==> src/rtl/mux_tree_pipe_if.sv <==
// Bus bundle for mux_tree_pipe: input beat, scan controls and output beat with
// valid/ready on both sides. The master drives the beat; the slave is the mux tree.
interface mux_tree_pipe_if #(
  parameter int WIDTH  = 8,
  parameter int LEVELS = 2
);
  localparam int CHANNELS = 4 ** LEVELS;
  localparam int IW       = 2 * LEVELS;

  logic [WIDTH*CHANNELS-1:0] d;
  logic [IW-1:0]             sel;
  logic                      in_valid;
  logic                      in_ready;
  logic                      scan_en;
  logic                      scan_clr;
  logic [WIDTH-1:0]          y;
  logic [IW-1:0]             y_sel;
  logic                      out_valid;
  logic                      out_ready;

  modport master (
    output d, sel, in_valid, scan_en, scan_clr, out_ready,
    input  in_ready, y, y_sel, out_valid
  );

  modport slave (
    input  d, sel, in_valid, scan_en, scan_clr, out_ready,
    output in_ready, y, y_sel, out_valid
  );
endinterface

==> src/rtl/mux_tree_pipe.sv <==
// Pipelined N:1 mux built from registered 4:1 levels with valid/ready flow control.
// Define MUX_TREE_PIPE_SCAN_EN to build the round-robin scan counter.
module mux_tree_pipe #(
  parameter int WIDTH  = 8,
  parameter int LEVELS = 2
) (
  input  logic             clk,
  input  logic             rst,
  mux_tree_pipe_if.slave   bus
);
  localparam int CHANNELS = 4 ** LEVELS;
  localparam int IW       = 2 * LEVELS;
  // Every stage's partial results live in one flat array, stage 0 first.
  localparam int NODES    = (CHANNELS - 1) / 3;

  function automatic int node_off(input int k);
    int off;
    off = 0;
    for (int i = 0; i < k; i++) begin
      off = off + (CHANNELS >> (2 * (i + 1)));
    end
    return off;
  endfunction

  function automatic logic [WIDTH-1:0] mux4(
    input logic [WIDTH-1:0] a0,
    input logic [WIDTH-1:0] a1,
    input logic [WIDTH-1:0] a2,
    input logic [WIDTH-1:0] a3,
    input logic [1:0]       s
  );
    logic [WIDTH-1:0] r;
    case (s)
      2'd0:    r = a0;
      2'd1:    r = a1;
      2'd2:    r = a2;
      default: r = a3;
    endcase
    return r;
  endfunction

  logic [NODES-1:0][WIDTH-1:0] node_q, node_d;
  logic [LEVELS-1:0]           vld_q, vld_d;
  logic [LEVELS-1:0][IW-1:0]   idx_q, idx_d;
  logic [IW-1:0]               eff_idx_s;
  logic                        adv_s;

  assign adv_s         = !vld_q[LEVELS-1] || bus.out_ready;
  assign bus.in_ready  = adv_s;
  assign bus.y         = node_q[NODES-1];
  assign bus.y_sel     = idx_q[LEVELS-1];
  assign bus.out_valid = vld_q[LEVELS-1];

`ifdef MUX_TREE_PIPE_SCAN_EN
  logic [IW-1:0] scan_cnt_q, scan_cnt_d;

  // Effective index source.
  always_comb begin
    eff_idx_s = bus.sel;
    if (bus.scan_en) begin
      eff_idx_s = scan_cnt_q;
    end else begin
      eff_idx_s = bus.sel;
    end
  end

  // Clear wins over increment; an accepted beat still uses the pre-clear count.
  always_comb begin
    scan_cnt_d = scan_cnt_q;
    if (bus.scan_clr) begin
      scan_cnt_d = '0;
    end else if (bus.scan_en && bus.in_valid && adv_s) begin
      scan_cnt_d = scan_cnt_q + {{(IW-1){1'b0}}, 1'b1};
    end else begin
      scan_cnt_d = scan_cnt_q;
    end
  end

  // Scan counter register.
  always_ff @(posedge clk or posedge rst) begin
    if (rst) begin
      scan_cnt_q <= '0;
    end else begin
      scan_cnt_q <= scan_cnt_d;
    end
  end
`else
  logic unused_scan_s;

  assign unused_scan_s = bus.scan_en ^ bus.scan_clr;

  // Without the counter the index always comes from sel.
  always_comb begin
    eff_idx_s = bus.sel;
  end
`endif

  // Valid and full index shift forward together on every advance.
  always_comb begin
    vld_d = vld_q;
    idx_d = idx_q;
    if (adv_s) begin
      vld_d[0] = bus.in_valid;
      idx_d[0] = eff_idx_s;
      for (int k = 1; k < LEVELS; k++) begin
        vld_d[k] = vld_q[k-1];
        idx_d[k] = idx_q[k-1];
      end
    end else begin
      vld_d = vld_q;
      idx_d = idx_q;
    end
  end

  // Stage k picks one of four predecessors using index bits [2k+1:2k].
  always_comb begin
    node_d = node_q;
    if (adv_s) begin
      for (int j = 0; j < CHANNELS / 4; j++) begin
        node_d[j] = mux4(bus.d[(4*j+0)*WIDTH +: WIDTH],
                         bus.d[(4*j+1)*WIDTH +: WIDTH],
                         bus.d[(4*j+2)*WIDTH +: WIDTH],
                         bus.d[(4*j+3)*WIDTH +: WIDTH],
                         eff_idx_s[1:0]);
      end
      for (int k = 1; k < LEVELS; k++) begin
        for (int j = 0; j < (CHANNELS >> (2 * (k + 1))); j++) begin
          node_d[node_off(k)+j] = mux4(node_q[node_off(k-1)+4*j+0],
                                       node_q[node_off(k-1)+4*j+1],
                                       node_q[node_off(k-1)+4*j+2],
                                       node_q[node_off(k-1)+4*j+3],
                                       idx_q[k-1][2*k +: 2]);
        end
      end
    end else begin
      node_d = node_q;
    end
  end

  // Pipeline registers.
  always_ff @(posedge clk or posedge rst) begin
    if (rst) begin
      node_q <= '0;
      vld_q  <= '0;
      idx_q  <= '0;
    end else begin
      node_q <= node_d;
      vld_q  <= vld_d;
      idx_q  <= idx_d;
    end
  end
endmodule
==> src/flat_wrapper.sv <==
// flat-port wrapper written by rule: the top's interface ports become plain ports
module mux_tree_pipe_flat 
#(
  parameter int WIDTH  = 8,
  parameter int LEVELS = 2
)
  (clk, rst, bus_d, bus_sel, bus_in_valid, bus_scan_en, bus_scan_clr, bus_out_ready, bus_in_ready, bus_y, bus_y_sel, bus_out_valid);
  mux_tree_pipe_if #(.WIDTH(WIDTH), .LEVELS(LEVELS)) bus_i ();
  input  logic clk;
  input  logic rst;
  input wire logic [$bits(bus_i.d)-1:0] bus_d;
  input wire logic [$bits(bus_i.sel)-1:0] bus_sel;
  input wire logic [$bits(bus_i.in_valid)-1:0] bus_in_valid;
  input wire logic [$bits(bus_i.scan_en)-1:0] bus_scan_en;
  input wire logic [$bits(bus_i.scan_clr)-1:0] bus_scan_clr;
  input wire logic [$bits(bus_i.out_ready)-1:0] bus_out_ready;
  output wire logic [$bits(bus_i.in_ready)-1:0] bus_in_ready;
  output wire logic [$bits(bus_i.y)-1:0] bus_y;
  output wire logic [$bits(bus_i.y_sel)-1:0] bus_y_sel;
  output wire logic [$bits(bus_i.out_valid)-1:0] bus_out_valid;
  assign bus_i.d = bus_d;
  assign bus_i.sel = bus_sel;
  assign bus_i.in_valid = bus_in_valid;
  assign bus_i.scan_en = bus_scan_en;
  assign bus_i.scan_clr = bus_scan_clr;
  assign bus_i.out_ready = bus_out_ready;
  assign bus_in_ready = bus_i.in_ready;
  assign bus_y = bus_i.y;
  assign bus_y_sel = bus_i.y_sel;
  assign bus_out_valid = bus_i.out_valid;
  mux_tree_pipe #(.WIDTH(WIDTH), .LEVELS(LEVELS)) u_core (.clk(clk), .rst(rst), .bus(bus_i));
endmodule
==> config.mk <==
export PLATFORM = asap7
export DESIGN_NAME = mux_tree_pipe_flat
export DESIGN_NICKNAME = d
export VERILOG_FILES = /design/src/rtl/mux_tree_pipe_if.sv /design/src/rtl/mux_tree_pipe.sv /design/src/flat_wrapper.sv
export SDC_FILE = /design/constraint.sdc
export NUM_CORES = 1
export LEC_CHECK = 0
export ABC_AREA = 0
export BUFFER_PORTS_ARGS = -buffer_cell BUFx3_ASAP7_75t_R
export CAP_MARGIN = 20
export CORE_MARGIN = 1
export CORE_UTILIZATION = 54
export CORNER = WC
export DETAILED_ROUTE_END_ITERATION = 8
export PLACE_DENSITY = 0.88
export SYNTH_ARGS = -nofsm -noshare
export SYNTH_HDL_FRONTEND = slang
export SYNTH_SLANG_ARGS = --single-unit
==> constraint.sdc <==
# times in ps, capacitances in fF
create_clock -name clk -period 370 [get_ports clk]
set_clock_uncertainty 5 [all_clocks]
set_input_delay 18.5 -clock clk [delete_from_list [all_inputs] [get_ports clk]]
set_output_delay 18.5 -clock clk [all_outputs]
set_load 10 [all_outputs]
==> qor.yml, run 1 <==
grt_pass1_vias: 4777
fin_ws_ps: -6.18
place_inst: 638
fillCellCount: 437
cts-root-buf: "BUFx4"
switching_power_uw: 171
fp.dieH_um: 13.0
yosys_register_bits: 50
hp-class: "in2reg"
row_count: 40
wirelength_mm: 1.55
io_pins: 152
vdd_drop_max_mv: 3.42
seqPwrFrac_pct: 34.0
io_buffer_count: 149
p_comb_share_pct: 50.0
hpwl_mm: 1.10
fin_util_pct: 73.0
tritoncts: "done"
grt_first_pass_wirelength_mm: 2.35
drtIter0Drc: 130
power_density_nw_per_um2: 5260
drive_gt1_share_pct: 71.8
slew_violations: 0
coreArea_um2: 118
cts_buffer_depth: 2
layout_common_cells: "BUFx3, BUFx2, AO211x2"
crit_arrival_ps: 429
drv_cap: 0
cp_max_fo: 37
cts_made_buffers: 5
yosysSeqAreaShare_pct: 29.0
synth_area_per_cell_um2: 0.167
ant_nets: 0
timing.slew.headroom_pct: 43.2
period_needed_ps: 376
setup_viol: 2
cp_data_required_time_ps: 423
h-tree-depth: 2
p_int_uw: 283
dpl_worst_slack_ps: 34.9
startpoint_type: "flop"
violations: "negative setup slack"
clkPwrFrac_pct: 16.0
tightest_slew_ps: 182
status: "complete, but fails checks"
viasPerCell: 6.51
diodes: 0
totalPowerFinal_uw: 455
hold_viol_final: 0
firstDrtPassIters: 3
critPathCaptureType: "flop"
netSwitchingFraction_pct: 37.7
grt_util_all_layers_pct: 11.0
regArea_um2: 19.0
ys_warn_count: 1
gp_congestion: 0.567
fin_area_um2: 86.5
period_share_pct: 102
p_leak_nw: 875
rsz0062_at_grt: "true"
clk_pin_slew_worst_paths_ps: 45
path_class: "reg2reg"
cts_sinks: 50
hold_slack_ps: 2.34
multi_input_area_um2: 39.7
grt.overflow.total: 0
final_common_cell: "BUFx3"
synthesis.area_um2: 65.3
fp.dieW_um: 13.0
start_util_pct: 55.1
layout.cells.non_filler: 729
clk_latency_ps: 86
grt_max_degree: 47
vias: 4743
drc: 0
synth.distinct_cells: 21
netlist_instances: 391
die-area_um2: 169
reg2reg_slack_ps: -6
fmax_mhz: 2660
area_growth_pct: 32.4
post_dp_cell_area_um2: 79.5
final_nets: 786
wire_per_inst_um: 2.12
tns_ps: -6.20
## flip-flops by register name, indices dropped and copies added (netlist names)
signal	flops
u_core.bus.y	8
u_core.bus.y_sel	4
u_core.node_q	32
u_core.vld_q	2
u_core.idx_q	4
## cell type report
class / instances / area share [%]
tie: 50 / 2.53
clock buffer: 6 / 0.826
multi-input combinational: 260 / 45.9
timing repair buffer: 247 / 24.0
tap: 80 / 2.70
inverter: 34 / 1.94
sequential: 50 / 21.9
clock inverter: 2 / 0.219
## Yosys cell counts
master        n  area share (%)
OA21x2        5            0.78
DFFASRHQNx1  50              29
INVx1        31             2.1
AND2x2       59             7.9
NOR2x2        1            0.22
AND2x4       22             4.9
OA211x2      16             2.9
NAND2x1      30             4.0
BUFx4f        3            0.54
BUFx12f       6             2.4
OA31x2        8             2.7
TIEHIx1       1           0.067
BUFx3        11             1.5
NOR2x1       19             2.5
INVx5         2            0.31
AO21x1        4            0.54
AO31x2       32              11
AO211x2      64              23
BUFx6f        3            0.67
INVx2         1           0.089
BUFx2        23             2.6
## cell families (layout without fill, tap and decap cells)
logic type             count (synthesis)  count (layout)  synth area share (%)
other                                  1              50                0.0670
flip-flops                            50              50                  29.0
AO/OA/AOI/OAI                        129             129                  41.2
AND/OR/NAND/NOR                      131             131                  19.6
buffers and inverters                 80             289                  10.1
## per-layer routing
metal / share of wire, % / GRT usage [%] / wire, um
M7: 0 / 0 / 0
M6: 0 / 0 / 0
M5: 6.8 / 4.82 / 106
M4: 10 / 4.12 / 159
M3: 51 / 23.4 / 783
M2: 32 / 21.4 / 498
## critical path: stages (launching register included)
cell	delay, ps
DFFASRHQNx1	113
NOR2x2	32
BUFx5	75
AND2x2	51
AO31x2	35
BUFx2	27
## what timing repair did
| item | CTS | global route |
|---|---|---|
| endpoints found under the hold margin | 61 | 9 |
| hold buffers | 74 | 9 |
| setup endpoints to repair | 1 | 10 |
| setup buffers | 1 | 0 |
| resized for setup | 1 | 1 |
## power groups by stage
stage	registers (mW)	clock network (mW)	logic, mW
2_1_floorplan	0.156	0	0.170
3_3_place_gp	0.157	0	0.206
3_5_place_dp	0.157	0	0.209
4_1_cts	0.154	0.0720	0.223
5_1_grt	0.156	0.0756	0.235
6_report	0.155	0.0727	0.228
## final timing paths
check,start,cells after the start,to
hold / removal,bus_d[84],4,u_core.node_q[20]$_DFFE_PP0P_
max in group asynchronous,rst,5,u_core.bus.y_sel[0]$_DFFE_PP0P_
min in group asynchronous,rst,4,u_core.bus.y_sel[1]$_DFFE_PP0P_
setup / recovery,u_core.vld_q[1]$_DFFE_PP0P_,5,u_core.node_q[24]$_DFFE_PP0P_
setup reg to reg,u_core.vld_q[1]$_DFFE_PP0P_,5,u_core.node_q[24]$_DFFE_PP0P_
hold reg to reg,u_core.vld_q[0]$_DFFE_PP0P_,1,u_core.vld_q[1]$_DFFE_PP0P_
(Power assumes the default switching activity.)
==> run 2: changes to the inputs <==
clock period = 410 ps   (was 370 ps; I/O delays follow)
==> qor.yml, run 2 (synthesis results as in run 1) <==
cp_data_required_time_ps: 463
drv_cap: 0
rsz0062_at_grt: "false"
fin_util_pct: 72.9
grt.overflow.total: 0
vdd_drop_max_mv: 3.37
fillCellCount: 440
startpoint_type: "flop"
period_share_pct: 95.4
fmax_mhz: 2560
cts_buffer_depth: 2
area_growth_pct: 32.2
vias: 4722
slew_violations: 0
reg2regPathDepth: 5
tns_ps: 0
fp.dieW_um: 13.0
row_count: 40
drive_gt1_share_pct: 71.5
largest_reg_flops: 32
h-tree-depth: 2
io_buffer_count: 149
grt_max_degree: 66
clk_latency_ps: 88
fp.dieH_um: 13.0
layout_common_cells: "BUFx3, BUFx2, AO211x2"
tightest_slew_ps: 184
cp_max_fo: 33
ant_nets: 0
wire_per_inst_um: 2.26
clk_pin_slew_worst_paths_ps: 42
drc: 0
tritoncts: "done"
setup_viol: 0
cts_sinks: 50
power_density_nw_per_um2: 4860
crit_arrival_ps: 444
p_leak_nw: 878
drtIter0Drc: 115
hp-class: "in2reg"
cts_made_buffers: 5
hpwl_mm: 1.09
period_needed_ps: 391
cts-root-buf: "BUFx4"
status: "finished clean"
critPathCaptureType: "flop"
gp_congestion: 0.556
wirelength_mm: 1.63
grt_pass1_vias: 4776
grt_first_pass_wirelength_mm: 2.38
diodes: 0
whs_path_depth: 4
start_util_pct: 55.1
final_common_cell: "BUFx3"
firstDrtPassIters: 4
die-area_um2: 169
hold_viol_final: 0
coreArea_um2: 118
grt_util_all_layers_pct: 11.1
io_pins: 152
final_nets: 779
largest_register: "u_core.node_q"
path_class: "reg2reg"
viasPerCell: 6.54
timing.slew.headroom_pct: 42.6
[run 2: cell count changes in the layout (fill, tap and decap cells not counted)]
cell,delta
BUFx2,-8
BUFx12f,+2
BUFx3,+1
BUFx6f,-1
INVx3,-1
[run 2: critical path, cell delays in order (launching register included)]
cell and delay, ps:
DFFASRHQNx1 116, NOR2x2 44, BUFx5 79, AND2x2 50
AO31x2 36, BUFx2 28
[run 2: power breakdown]
| part | total, mW | switching (mW) | internal (mW) |
|---|---|---|---|
| combinational | 0.213 | 0.106 | 0.107 |
| sequential | 0.141 | 0.0155 | 0.125 |
| clock | 0.0651 | 0.0366 | 0.0284 |
| total | 0.419 | 0.158 | 0.261 |
[run 2: worst paths after layout]
| kind | from | to | slack, ps |
|---|---|---|---|
| worst min register to register | u_core.vld_q[0]$_DFFE_PP0P_ | u_core.vld_q[1]$_DFFE_PP0P_ | 84 |
| min in group asynchronous | rst | u_core.vld_q[0]$_DFFE_PP0P_ | 12 |
| worst max-delay path | u_core.vld_q[1]$_DFFE_PP0P_ | u_core.node_q[9]$_DFFE_PP0P_ | 19 |
| max in group asynchronous | rst | u_core.node_q[28]$_DFFE_PP0P_ | 231 |
| worst min-delay path | bus_in_valid | u_core.vld_q[0]$_DFFE_PP0P_ | 6 |
| worst max register to register | u_core.vld_q[1]$_DFFE_PP0P_ | u_core.node_q[9]$_DFFE_PP0P_ | 19 |
[run 2: routing by layer]
metal / part of all wire, % / wire [um] / global-route usage, %
M2: 32 / 528 / 22.9
M3: 51 / 826 / 23.0
M4: 10 / 163 / 3.69
M5: 6.8 / 111 / 4.60
M6: 0 / 0 / 0
M7: 0 / 0 / 0
[run 2: timing repair]
| action | CTS | global route |
|---|---|---|
| setup endpoints to repair | 1 | 15 |
| hold buffers | 74 | 0 |
| pin swaps | 0 | 1 |
| setup buffers | 1 | 4 |
| gates resized for setup | 2 | 4 |
| gates cloned | 0 | 0 |
| hold endpoints to repair | 63 | 0 |
[run 2: per-stage QoR]
stage                     cell area, um2  cells  worst slack [ps]  total power [mW]  hold slack, ps
after floorplan                     67.4    440              97.6             0.294            26.1
after global placement              79.3    635              68.3             0.327            50.2
after detailed placement            79.3    635              59.2             0.330            52.6
after CTS                           85.7    718              6.11             0.410            7.01
after global routing                86.3    722              10.9             0.430            2.79
final                               86.3    722              18.7             0.419            6.18
[run 2: area by class of cell]
type	count	area (um2)	area share [%]
repair buffers	240	20.6	23.8
tie cells	50	2.19	2.53
inverters	34	1.69	1.96
well taps	80	2.33	2.70
clock buffers	7	0.787	0.912
flip-flops and latches	50	19.0	22.0
clock inverters	1	0.102	0.118
multi-input cells	260	39.7	46.0
==> run 3: changes to the inputs <==
BUFFER_PORTS_ARGS = -buffer_cell BUFx2_ASAP7_75t_R   (was -buffer_cell BUFx3_ASAP7_75t_R)
==> qor.yml, run 3 (synthesis results as in run 1) <==
status: "finished clean"
period_needed_ps: 377
cts_buffer_depth: 2
largest_reg_flops: 32
fin_util_pct: 70.4
area_growth_pct: 27.7
m2_length_um: 487
wire_per_inst_um: 2.16
fp.dieH_um: 13.0
drc: 0
row_count: 40
slew_violations: 0
tns_ps: 0
final_nets: 773
netSwitchingFraction_pct: 37.6
io_pins: 152
firstDrtPassIters: 3
drtIter0Drc: 158
crit_arrival_ps: 431
startpoint_type: "flop"
setup_viol: 0
cts_resized: 0
grt_max_degree: 47
fillCellCount: 446
fmax_mhz: 2660
vias: 4666
ant_nets: 0
grt_pass1_vias: 4855
slowest_stage: "DFFASRHQNx1"
fin_ws_ps: 33.4
gp_congestion: 0.571
wl_m4_um: 157
drv_cap: 0
clk_latency_ps: 87
power_density_nw_per_um2: 4910
start_util_pct: 55.1
cts_made_buffers: 5
wirelength_mm: 1.55
diodes: 0
path_delay_family: "flip-flops"
grt_first_pass_wirelength_mm: 2.40
path_cells: "NOR2x2 > BUFx5 > AND2x2 > AO31x2 > BUFx2"
period_share_pct: 91.8
path_class: "reg2reg"
critPathCaptureType: "flop"
post_dp_cell_area_um2: 77.0
seqPwrFrac_pct: 34.3
rsz0062_at_grt: "false"
tightest_slew_ps: 168
switching_power_uw: 154
fin_area_um2: 83.4
io_buffer_count: 149
p_comb_share_pct: 48.4
p_int_uw: 255
cts_setup_buffers: 0
cts-root-buf: "BUFx4"
h-tree-depth: 2
hpwl_mm: 1.09
clk_pin_slew_worst_paths_ps: 43
cp_data_required_time_ps: 464
grt_util_all_layers_pct: 11.2
layout_common_cells: "BUFx2, AO211x2, AND2x2"
die-area_um2: 169
vdd_drop_max_mv: 3.66
cts_sinks: 50
cp.buffers_inverters: 2
grt.overflow.total: 0
topRoutingLayerUsed: "M5"
largest_register: "u_core.node_q"
hold_viol_final: 0
timing.slew.headroom_pct: 47.4
cp_max_fo: 37
hold_slack_ps: 0.731
final_common_cell: "BUFx2"
fp.dieW_um: 13.0
p_leak_nw: 794
coreArea_um2: 118
clkPwrFrac_pct: 17.3
crit_path_max_incr_delay_ps: 116
dpl_worst_slack_ps: 69.4
viasPerCell: 6.52
drive_gt1_share_pct: 71.2
hp-class: "in2reg"
route.m3.wl_um: 793
tritoncts: "done"
run 3: cell types whose count changed in the layout (fill, tap and decap cells not counted), sizes merged:
cell,before,now
BUF,247,241
run 3: stage by stage:
stage,instances,power [mW]
floorplan,440,0.294
global placement,634,0.317
detailed placement,634,0.320
CTS,716,0.405
global route,716,0.420
finish,716,0.410
run 3: layout make-up:
cell class                      count  area (um2)  area share, %
Multi-Input combinational cell    260        39.7           47.6
Sequential cell                    50        19.0           22.7
Timing Repair Buffer              234        17.6           21.1
Tap cell                           80        2.33           2.80
Tie cell                           50        2.19           2.62
Inverter                           34        1.66           1.99
Clock buffer                        7       0.919           1.10
Clock inverter                      1      0.0729         0.0874
run 3: routing by layer:
layer	GRT usage (%)	up-vias
M5	4.72	0
M6	0	0
M1	-	1778
M4	3.92	101
M2	22.0	2458
M3	24.2	329
M7	0	-
run 3: power by group through the flow:
stage,clock network (mW),logic [mW],registers [mW]
2_1_floorplan,0,0.153,0.140
3_3_place_gp,0,0.175,0.142
3_5_place_dp,0,0.177,0.143
4_1_cts,0.0693,0.195,0.140
5_1_grt,0.0734,0.205,0.142
6_report,0.0709,0.198,0.141
run 3: path summary, 6_finish.rpt:
kind,start,end,slack [ps],cells past startpoint
min reg2reg,u_core.vld_q[0]$_DFFE_PP0P_,u_core.vld_q[1]$_DFFE_PP0P_,82,1
min in group asynchronous,rst,u_core.vld_q[1]$_DFFE_PP0P_,12,4
max reg2reg,u_core.vld_q[1]$_DFFE_PP0P_,u_core.node_q[9]$_DFFE_PP0P_,33,5
min,bus_out_ready,u_core.vld_q[1]$_DFFE_PP0P_,0.7,5
max in group asynchronous,rst,u_core.idx_q[1]$_DFFE_PP0P_,237,5
max,u_core.vld_q[1]$_DFFE_PP0P_,u_core.node_q[9]$_DFFE_PP0P_,33,5
run 3: worst reg2reg max path, stage by stage (launching register included):
cell         delay [ps]
DFFASRHQNx1         116
NOR2x2               31
BUFx5                73
AND2x2               61
AO31x2               36
BUFx2                27
run 3: what timing repair did:
item / 4_1_cts / 5_1_grt
hold buffers: 74 / 0
endpoints found under the setup margin: 0 / 0
endpoints found under the hold margin: 62 / 0
